==> config.mk <==
export PLATFORM = ihp-sg13g2
export DESIGN_NAME = diff_reconstruct
export DESIGN_NICKNAME = d
export VERILOG_FILES = /design/src/rtl/diff_reconstruct.sv
export SDC_FILE = /design/constraint.sdc
export NUM_CORES = 1
export LEC_CHECK = 0
export ABC_AREA = 1
export BUFFER_PORTS_ARGS = -buffer_cell sg13g2_buf_2
export CORE_MARGIN = 22
export CORE_UTILIZATION = 40
export DETAILED_ROUTE_END_ITERATION = 8
export GPL_TIMING_DRIVEN = 0
export PLACE_DENSITY = 0.65
export SYNTH_ARGS = -nofsm -noshare
export SYNTH_HDL_FRONTEND = slang
export SYNTH_SLANG_ARGS = --single-unit
==> constraint.sdc <==
create_clock -name CLK -period 1.7 [get_ports CLK]
set_input_delay 0.085 -clock CLK [delete_from_list [all_inputs] [get_ports CLK]]
set_output_delay 0.085 -clock CLK [all_outputs]
set_load 0.005 [all_outputs]
==> src/rtl/diff_reconstruct.sv <==
// diff_reconstruct: rebuilds Ain from (Bin, |Ain-Bin|, Sign) with a fixed
// three-cycle latency per operation.
//
// Optional feature: define DIFF_SAT_EN to saturate overflowing results
// (ADD clamps to 4'hF, SUB clamps to 4'h0). Without it the result wraps
// modulo 16. Ovf is reported in both builds.
module diff_reconstruct (
  input  logic       CLK,
  input  logic       RST_N,
  input  logic       Start,
  input  logic [3:0] Bin,
  input  logic [3:0] Mag,
  input  logic       Sign,
  output logic [3:0] Output,
  output logic       Done,
  output logic       Busy,
  output logic       Ovf,
  output logic       Err
);

  localparam int unsigned W  = 4;
  localparam int unsigned WX = W + 1;

  typedef enum logic [1:0] {
    IDLE  = 2'b00,
    CHECK = 2'b01,
    ADD   = 2'b10,
    SUB   = 2'b11
  } step_t;

  step_t          step_q, step_d;
  logic [W-1:0]   bin_q, bin_d;
  logic [W-1:0]   mag_q, mag_d;
  logic           sign_q, sign_d;
  logic [W-1:0]   out_d;
  logic           done_d, busy_d, ovf_d, err_d;
  logic [WX-1:0]  sum_add_c, sum_sub_c;

  // 5-bit adder/subtractor on the captured operands; bit W is carry / not-borrow
  always_comb begin
    sum_add_c = {1'b0, bin_q} + {1'b0, mag_q};
    sum_sub_c = {1'b0, bin_q} + {1'b0, ~mag_q} + WX'(1);
  end

  // Step register
  always_ff @(posedge CLK or negedge RST_N) begin
    if (!RST_N) begin
      step_q <= IDLE;
    end else begin
      step_q <= step_d;
    end
  end

  // Next-step and next-register values; everything holds unless a step updates it
  always_comb begin
    step_d = step_q;
    bin_d  = bin_q;
    mag_d  = mag_q;
    sign_d = sign_q;
    out_d  = Output;
    done_d = 1'b0;
    busy_d = Busy;
    ovf_d  = Ovf;
    err_d  = Err;

    case (step_q)
      IDLE: begin
        if (Start) begin
          bin_d  = Bin;
          mag_d  = Mag;
          sign_d = Sign;
          busy_d = 1'b1;
          step_d = CHECK;
        end
      end

      CHECK: begin
        // Sign=1 with Mag=0 is inconsistent; route it through SUB so Output=Bin
        if (sign_q && (mag_q != '0)) begin
          step_d = ADD;
        end else begin
          step_d = SUB;
        end
      end

      ADD: begin
        ovf_d = sum_add_c[W];
`ifdef DIFF_SAT_EN
        out_d = sum_add_c[W] ? {W{1'b1}} : sum_add_c[W-1:0];
`else
        out_d = sum_add_c[W-1:0];
`endif
        err_d  = 1'b0;
        done_d = 1'b1;
        busy_d = 1'b0;
        step_d = IDLE;
      end

      SUB: begin
        ovf_d = ~sum_sub_c[W];
`ifdef DIFF_SAT_EN
        out_d = (~sum_sub_c[W]) ? {W{1'b0}} : sum_sub_c[W-1:0];
`else
        out_d = sum_sub_c[W-1:0];
`endif
        err_d  = sign_q && (mag_q == '0);
        done_d = 1'b1;
        busy_d = 1'b0;
        step_d = IDLE;
      end

      default: begin
        step_d = IDLE;
      end
    endcase
  end

  // Captured operands and registered outputs
  always_ff @(posedge CLK or negedge RST_N) begin
    if (!RST_N) begin
      bin_q  <= '0;
      mag_q  <= '0;
      sign_q <= 1'b0;
      Output <= '0;
      Done   <= 1'b0;
      Busy   <= 1'b0;
      Ovf    <= 1'b0;
      Err    <= 1'b0;
    end else begin
      bin_q  <= bin_d;
      mag_q  <= mag_d;
      sign_q <= sign_d;
      Output <= out_d;
      Done   <= done_d;
      Busy   <= busy_d;
      Ovf    <= ovf_d;
      Err    <= err_d;
    end
  end

endmodule

## Yosys cells after proc, flatten, opt, wreduce, memory -nomap -nowiden

Cells that the tools add are included.
W data, S select, Z words.

| operators by class | value |
|---|---|
| add/subtract/negate cells | 3 |
| equal/unequal tests | 4 |
| multiplexer cells | 9 |
| bitwise gates (word level) | 2 |
| reduce and logical (&&, ||, !) cells | 10 |

Operators with widths:

| operator | number |
|---|---|
| $add A4 B4 Y5 | 2 |
| $pmux W4 S2 | 1 |
| $pmux W1 S2 | 3 |
| $pmux W2 S3 | 1 |
| $add A5 B1 Y5 const B | 1 |
| $eq A2 B2 Y1 const B | 2 |
| $logic_not A4 Y1 | 1 |
| $not A4 Y4 | 1 |
| $reduce_and A2 Y1 | 2 |
| $reduce_bool A2 Y1 | 2 |
| $reduce_bool A4 Y1 | 1 |
| $mux W1 | 3 |
| $eq A2 B1 Y1 const B | 1 |
| $logic_and A1 B1 Y1 | 2 |
| $logic_not A2 Y1 | 1 |
| $mux W2 | 1 |
| $ne A2 B2 Y1 const B | 1 |
| $reduce_or A2 Y1 | 1 |
| $not A1 Y1 | 1 |

| storage, ports and cells | value |
|---|---|
| register bits | 19 |
| output and inout bits | 8 |
| word-level logic and storage cells | 37 |

## Depth between registers and ports, before layout

Gate-level depths: netlist (run 1).

| logic depth | value |
|---|---|
| depth after elaboration | 5 |
| mapped depth | 11 |
| gate-level depth less buffers | 11 |

## Worst setup path before layout (run 1)

No wires, ideal clock.

| timing | value |
|---|---|
| path kind | register to register |
| start point | register bin_q[1] |
| end point | register Ovf |
| arrival | 0.716 ns |
| setup slack | 0.861 ns |
| cell stages (with the launch flop) | 9 |
| path buffers | 0 |
| path through | dfrbpq_1 -> xnor2_1 -> nand2_2 -> nand2_2 -> nand2_2 -> nand2_2 -> nand2_2 -> o21ai_1 -> o21ai_1 |

| on the way | value |
|---|---|
| word-level cells in the longest chain between the ends | 4 |

RTL lines:

| item | RTL line | source |
|---|---|---|
| start, declared | 32 | `logic [W-1:0] bin_q, bin_d;` |
| start signal, assigned | 130 | `bin_q <= bin_d;` |
| $add A4 B4 Y5 | 42 | `sum_sub_c = {1'b0, bin_q} + {1'b0, ~mag_q} + WX'(1);` |
| $add A5 B1 Y5 | 42 |  |
| $not A1 Y1 | 100 | `ovf_d = ~sum_sub_c[W];` |
| $pmux W1 S2 (*) | 66 | `case (step_q)` |
| end signal, assigned | 136 | `Ovf <= ovf_d;` |
| end, declared | 17 | `output logic Ovf,` |

Mark *: on every way between the ends. The rest lies on a longest branch, timed or not.
A chain may end at the register's enable or synchronous reset.

## Worst setup path in the final report (run 1)

| timing | value |
|---|---|
| start point | register step_q[1] |
| end point | register Output[2] |

| on the way | value |
|---|---|
| word-level cells in the longest chain between the ends | 2 |

RTL lines:

| item | RTL line | source |
|---|---|---|
| start, declared | 31 | `step_t step_q, step_d;` |
| start signal, assigned | 50 | `step_q <= step_d;` |
| $eq A2 B2 Y1 | 66 |  |
| $pmux W4 S2 / $reduce_bool A2 Y1 (equally long branches) | n/a |  |
| end signal, assigned | 133 | `Output <= out_d;` |
| end, declared | 14 | `output logic [3:0] Output,` |

Parallel ways exist; a longest one is shown, timed or not.

==> results.py, run 1 <==
metrics = {
    "floorplanning": {
        "coreArea_um2": 4190,
        "fp.dieH_um": 109,
        "fp.dieW_um": 109,
        "nWellTaps": 0,
        "core.rowCount": 17,
        "fp.dieArea_um2": 12000,
        "io_pins": 20,
        "start_util_pct": 40.8,
    },
    "setup_path": {
        "worstPathRequired_ns": 1.76,
        "crit_fanout": 8,
        "crit_family": "buffers and inverters",
        "slowest_stage": "dfrbpq_1",
        "crit_top_cell": "a21oi_1",
        "crit_buf_inv": 3,
        "end_kind": "register",
        "cp-start-kind": "register",
        "crit_chain": "buf_8 > buf_1 > nand2_2 > inv_4 > nor2_1 > a21oi_1 > xor2_1 > a21oi_1",
        "path_class": "reg -> reg",
        "arrival_ns": 1.14,
        "critPathMaxStageDelay_ns": 0.22,
    },
    "timing": {
        "fin_crit_sh_pct": 63.4,
        "tightest_slew_ns": 0.240,
        "fin_setup_tns_ns": 0,
        "fin_crit_ns": 1.08,
        "max_freq_mhz": 927,
        "grt_setup_unrepaired": "false",
        "finalHoldViolCount": 0,
        "drv_slew": 0,
        "relSlewSlack_pct": 90.4,
        "setup_viol": 0,
        "drv_fanout": 0,
        "skew_ns": 0.00530,
    },
    "yosys": {
        "synth_cell_types": 19,
        "synthCells": 102,
        "synth.avg_cell_area_um2": 16.8,
        "synth_common_cells": "dfrbpq_1 (19), nand2_1 (14), inv_1 (10), nor2_1 (10)",
        "syn-cell-area_um2": 1710,
        "syn_nets": 114,
        "synth.area.mux_share_pct": 6.46,
        "ys_warn_count": 1,
        "ys.flop_type": "dfrbpq_1",
        "synthMostInstantiatedCell": "dfrbpq_1",
        "synth.area.top_cells": "dfrbpq_1 (54%), nand2_1 (5.9%), mux2_1 (5.3%)",
        "synth_comb_area_leader": "simple AND/OR/NAND/NOR gates",
        "synthXorXnorAreaFrac_pct": 3.39,
        "synth_compound_area_share_pct": 9.53,
        "synth-simple-area-share_pct": 19.6,
        "ys_seq_elements": 19,
        "yosys.area.top_type_share_pct": 54.3,
        "synth_area_leader_cell": "dfrbpq_1",
        "synth_seq_area_share_pct": 54.3,
    },
    "clock_tree": {
        "root_buffer": "buf_2",
        "cts_sinks": 19,
        "clockBufferDepth": 2,
        "h-tree-depth": 2,
        "cts_tree": "done",
        "hold_buffers": 0,
        "cts_resized": 0,
        "post-cts-setup-buffers": 0,
        "cts_buffers": 5,
        "clkTransAtPathRegs_ns": 0.06,
        "clock_latency_ns": 0.18,
    },
    "pwr": {
        "irDropWorstVdd_mv": 6.10,
        "p_leak_nw": 147,
        "p_per_area_nw_per_um2": 895,
    },
    "finish": {
        "drive_gt1_share_pct": 28.8,
        "instances_no_fill": 132,
        "num-nets-final": 145,
        "antenna_cells": 0,
        "final_util_pct": 47.0,
        "area_delta_synth_final_pct": 15.1,
    },
    "placement": {
        "port_buffers": 19,
        "dp_hpwl_mm": 2.20,
        "gp_congestion": 0.494,
        "dp_cells": 126,
    },
    "route": {
        "antenna_left": 0,
        "wl_mm": 2.72,
        "wl_per_cell_um": 20.6,
        "first_iter_violations": 37,
        "drc": 0,
        "vias": 696,
        "first_pass_iters": 4,
        "via_per_inst": 5.27,
    },
    "grt": {
        "gr-total-overflow": 0,
        "antenna_found_initial": 0,
        "grt_max_degree": 9,
        "grt_use_total_pct": 3.55,
        "grt_pass1_wl_mm": 4.54,
        "grt_pass1_vias": 759,
    },
    "run_status": {
        "status": "complete, no violations",
    },
    "min_path": {
        "min_path_type": "in -> reg",
    },
    "flow_run": {
        "drv_cap": 0,
    },
}
flip-flops by register name (all words and copies together), names as in the netlist:
| signal | flops |
|---|---|
| Busy | 1 |
| Done | 1 |
| Err | 1 |
| Output | 4 |
| Ovf | 1 |
| bin_q | 4 |
| mag_q | 4 |
| sign_q | 1 |
| step_q | 2 |
power breakdown:
| part | internal (mW) | total (mW) | switching [mW] |
|---|---|---|---|
| sequential | 0.886 | 0.993 | 0.106 |
| clock | 0.0602 | 0.150 | 0.0895 |
| combinational | 0.308 | 0.623 | 0.315 |
layout make-up:
type | count | area, um^2
Fill cell | 265 | 2220
Multi-Input combinational cell | 68 | 668
Timing Repair Buffer | 24 | 209
Sequential cell | 19 | 931
Inverter | 12 | 72.6
Buffer | 3 | 41.7
Clock buffer | 5 | 45.4
Clock inverter | 1 | 5.44
per-layer routing:
layer | global-route usage (%) | routed length, um
Metal5 | 0 | 0
Metal4 | 0 | 49
Metal2 | 9.31 | 1520
Metal3 | 5.38 | 1160
placed cells by master (no fill, tap or decap), drive strengths merged:
cell	Yosys	routed
xor2	2	2
inv	12	13
nor4	1	1
dfrbpq	19	19
a21oi	9	9
mux2	6	6
nand2	22	22
nor2b	1	1
nand2b	1	1
xnor2	2	2
o21ai	9	9
nor2	10	10
buf	3	32
nand3	5	5
cells by family after synthesis:
kind of cell,Yosys count
AND/OR/NAND/NOR,40
flip-flops,19
AO/OA/AOI/OAI,18
buffers and inverters,15
multiplexers,6
XOR/XNOR,4
worst register-to-register path, delay by kind of cell (launching register included):
kind	cells	stage delay, ns
buffers and inverters	3	0.29
flip-flops	1	0.22
AND/OR/NAND/NOR	2	0.19
AO/OA/AOI/OAI	2	0.14
XOR/XNOR	1	0.12
metrics by stage:
step                      area [um^2]  worst slack, ns  hold WS [ns]  power (mW)
after CTS                        1970            0.610        0.0650        1.78
final                            1970            0.622        0.0724        1.76
after floorplan                  1710            0.861         0.182        1.45
after global placement           1890            0.781         0.236        1.60
after detailed placement         1920            0.605         0.237        1.64
after global routing             1970            0.491        0.0560        1.90
worst paths after layout:
check / start / endpoint / slack, ns / cells past startpoint
setup reg to reg: step_q[1]$_DFFE_PN0P_ / Output[2]$_DFFE_PN0P_ / 0.62 / 8
hold reg to reg: step_q[1]$_DFFE_PN0P_ / Done$_DFF_PN0_ / 0.25 / 0
min in group asynchronous: RST_N / mag_q[0]$_DFFE_PN0P_ / 0.22 / 2
hold / removal: Mag[2] / mag_q[2]$_DFFE_PN0P_ / 0.07 / 3
max in group asynchronous: RST_N / bin_q[1]$_DFFE_PN0P_ / 1.17 / 3
setup / recovery: step_q[1]$_DFFE_PN0P_ / Output[2]$_DFFE_PN0P_ / 0.62 / 8
(Power assumes the default switching activity.)
==> run 2: changes to the inputs <==
- ABC_AREA: 1 -> 0
- PLACE_DENSITY: 0.65 -> 0.66
- clock period: 1.7 -> 0.9 ns (I/O delays scaled with it)
==> results.py, run 2 <==
metrics = {
    "clock_tree": {
        "cts_buffers": 5,
        "clockBufferDepth": 2,
        "cts_sinks": 19,
        "cts_tree": "done",
        "clock_latency_ns": 0.19,
        "h-tree-depth": 2,
        "root_buffer": "buf_4",
        "clkTransAtPathRegs_ns": 0.04,
        "hold_buffers": 0,
    },
    "finish": {
        "final_util_pct": 51.9,
        "layout_commonest_cell": "buf_2",
        "num-fill-cells": 289,
        "antenna_cells": 0,
        "multi_input_area_um2": 887,
        "largestRegisters": "Output x4, bin_q x4, mag_q x4",
        "seq_area_um2": 942,
        "final_cell_mix": "buf_2 (21), buf_1 (18), dfrbpq_1 (13)",
        "num-nets-final": 176,
        "area_delta_synth_final_pct": 22.2,
        "drive_gt1_share_pct": 29.7,
        "instances_no_fill": 165,
    },
    "setup_path": {
        "cp-start-kind": "register",
        "arrival_ns": 1.08,
        "end_kind": "register",
        "path_class": "reg -> reg",
        "r2r_cells": 6,
        "reg2reg_from": "bin_q[0]$_DFFE_PN0P_",
        "worstPathRequired_ns": 0.96,
        "ff2ff_setup_slack_ns": -0.12,
        "timing.rr.end": "Output[3]$_DFFE_PN0P_",
        "crit_fanout": 7,
    },
    "grt": {
        "antenna_found_initial": 0,
        "grt_pass1_vias": 996,
        "grt_use_total_pct": 4.32,
        "grt_pass1_wl_mm": 6.45,
        "gr-total-overflow": 0,
        "grt_max_degree": 9,
    },
    "pwr": {
        "p_per_area_nw_per_um2": 1750,
        "p_total_mw": 4.41,
        "p_leak_nw": 162,
        "irDropWorstVdd_mv": 21.5,
    },
    "timing": {
        "relSlewSlack_pct": 90.4,
        "fin_crit_ns": 1.02,
        "setup_slack_ns": -0.116,
        "fin_crit_sh_pct": 113,
        "max_freq_mhz": 984,
        "skew_ns": 0.00579,
        "drv_fanout": 0,
        "setup_viol": 3,
        "grt_setup_unrepaired": "true",
        "drv_slew": 0,
        "finalHoldViolCount": 0,
        "tightest_slew_ns": 0.242,
    },
    "route": {
        "wl_metal4_um": 100,
        "vias": 998,
        "first_iter_violations": 122,
        "wl_per_cell_um": 24.6,
        "via_per_inst": 6.05,
        "wl_mm": 4.05,
        "antenna_left": 0,
        "highest_layer": "Metal4",
        "wl_metal3_mm": 1.74,
        "first_pass_iters": 4,
        "drt-metal2-wl_mm": 2.22,
        "drc": 0,
    },
    "floorplanning": {
        "fp.dieW_um": 116,
        "nWellTaps": 0,
        "io_pins": 20,
        "core.rowCount": 18,
        "fp.dieH_um": 116,
        "start_util_pct": 42.5,
        "fp.dieArea_um2": 13400,
        "coreArea_um2": 4870,
    },
    "yosys": {
        "ys.flop_type": "dfrbpq_1",
        "synth_area_leader_cell": "dfrbpq_1",
        "synthCells": 119,
        "synth.area.top_cells": "dfrbpq_1 (45%), buf_16 (6.6%), mux2_1 (4.4%)",
        "syn_nets": 131,
        "ys_warn_count": 1,
        "synth_common_cells": "dfrbpq_1 (19), nand2_1 (11), o21ai_1 (10)",
        "ys_seq_elements": 19,
        "synthMostInstantiatedCell": "dfrbpq_1",
        "synth_seq_area_share_pct": 45.0,
        "yosys.area.top_type_share_pct": 45.0,
        "synth_cell_types": 28,
        "synth.avg_cell_area_um2": 17.4,
        "syn-cell-area_um2": 2070,
    },
    "min_path": {
        "min_path_type": "in -> reg",
        "worstHoldStart": "Mag[1]",
        "hold_depth": 3,
        "holdPathEnd": "mag_q[1]$_DFFE_PN0P_",
    },
    "placement": {
        "dp_slack_ns": -0.325,
        "dp_cells": 149,
        "port_buffers": 19,
        "gp_congestion": 0.495,
        "dp_hpwl_mm": 3.02,
    },
    "run_status": {
        "status": "finished with violations",
        "violations": "negative setup slack",
    },
    "flow_run": {
        "drv_cap": 0,
    },
}
[run 2: cell types whose count changed after synthesis, moves of 3 or more]
cell / previous run / this run
nand2_2: 8 / 0
a22oi_1: 0 / 4
inv_1: 10 / 6
nor3_1: 0 / 4
a21o_1: 0 / 3
a21oi_1: 9 / 6
buf_16: 0 / 3
nand2_1: 14 / 11
nand4_1: 0 / 3
nor2b_1: 1 / 4
[run 2: kinds of logic (layout without fill, tap and decap cells)]
family / after synthesis / in the layout / share of synthesized area, %
xor+xnor: 7 / 7 / 4.92
simple gates: 46 / 46 / 19.6
flops: 19 / 19 / 45.0
buf+inv: 16 / 62 / 12.7
mux: 6 / 6 / 5.36
compound gates: 25 / 25 / 12.4
[run 2: layout make-up]
class / count / area share (%)
inverter: 7 / 1.94
timing repair buffer: 43 / 19.3
clock buffer: 7 / 3.45
buffer: 4 / 2.73
sequential: 19 / 37.3
multi-input combinational: 84 / 35.1
clock inverter: 1 / 0.216
[run 2: how the worst max path moves through the flow]
stage | start | to | slack, ns
after floorplan | mag_q[1]$_DFFE_PN0P_ | Output[3]$_DFFE_PN0P_ | -0.04
after global placement | mag_q[1]$_DFFE_PN0P_ | Output[3]$_DFFE_PN0P_ | -0.11
after detailed placement | mag_q[0]$_DFFE_PN0P_ | Output[3]$_DFFE_PN0P_ | -0.32
after CTS | bin_q[0]$_DFFE_PN0P_ | Output[3]$_DFFE_PN0P_ | -0.12
after global routing | mag_q[1]$_DFFE_PN0P_ | Output[3]$_DFFE_PN0P_ | -0.20
final | bin_q[0]$_DFFE_PN0P_ | Output[3]$_DFFE_PN0P_ | -0.12
[run 2: routing by layer]
| metal | vias up | track usage (%) |
|---|---|---|
| Metal4 | 0 | 0 |
| Metal3 | 26 | 6.64 |
| Metal5 | - | 0 |
| Metal2 | 455 | 11.2 |
| Metal1 | 517 | - |
[run 2: worst max-delay path, cell delays in order, from the launching register on]
cell and delay [ns]:
dfrbpq_2 0.20, buf_8 0.08, nand3b_1 0.12, a22oi_1 0.15
a22oi_1 0.14, a22oi_1 0.12, nand3b_1 0.08
[run 2: timing repair]
item,4_1_cts,5_1_grt
resized for setup,26,10
setup buffers,8,5
pin swaps,14,9
setup endpoints to repair,12,11
[run 2: stage by stage]
step | hold WS, ns | area, um^2 | TNS [ns]
after detailed placement | 0.211 | 2320 | -1.99
final | 0.0129 | 2530 | -0.222
after global placement | 0.207 | 2240 | -0.427
after global routing | 0.00248 | 2530 | -0.523
after floorplan | 0.141 | 2070 | -0.0351
after CTS | 0.00813 | 2430 | -0.293
[run 2: report_power, final]
group / switching [mW] / internal, mW
Sequential: 0.193 / 1.73
Combinational: 0.940 / 1.12
Clock: 0.204 / 0.232
Total: 1.34 / 3.08
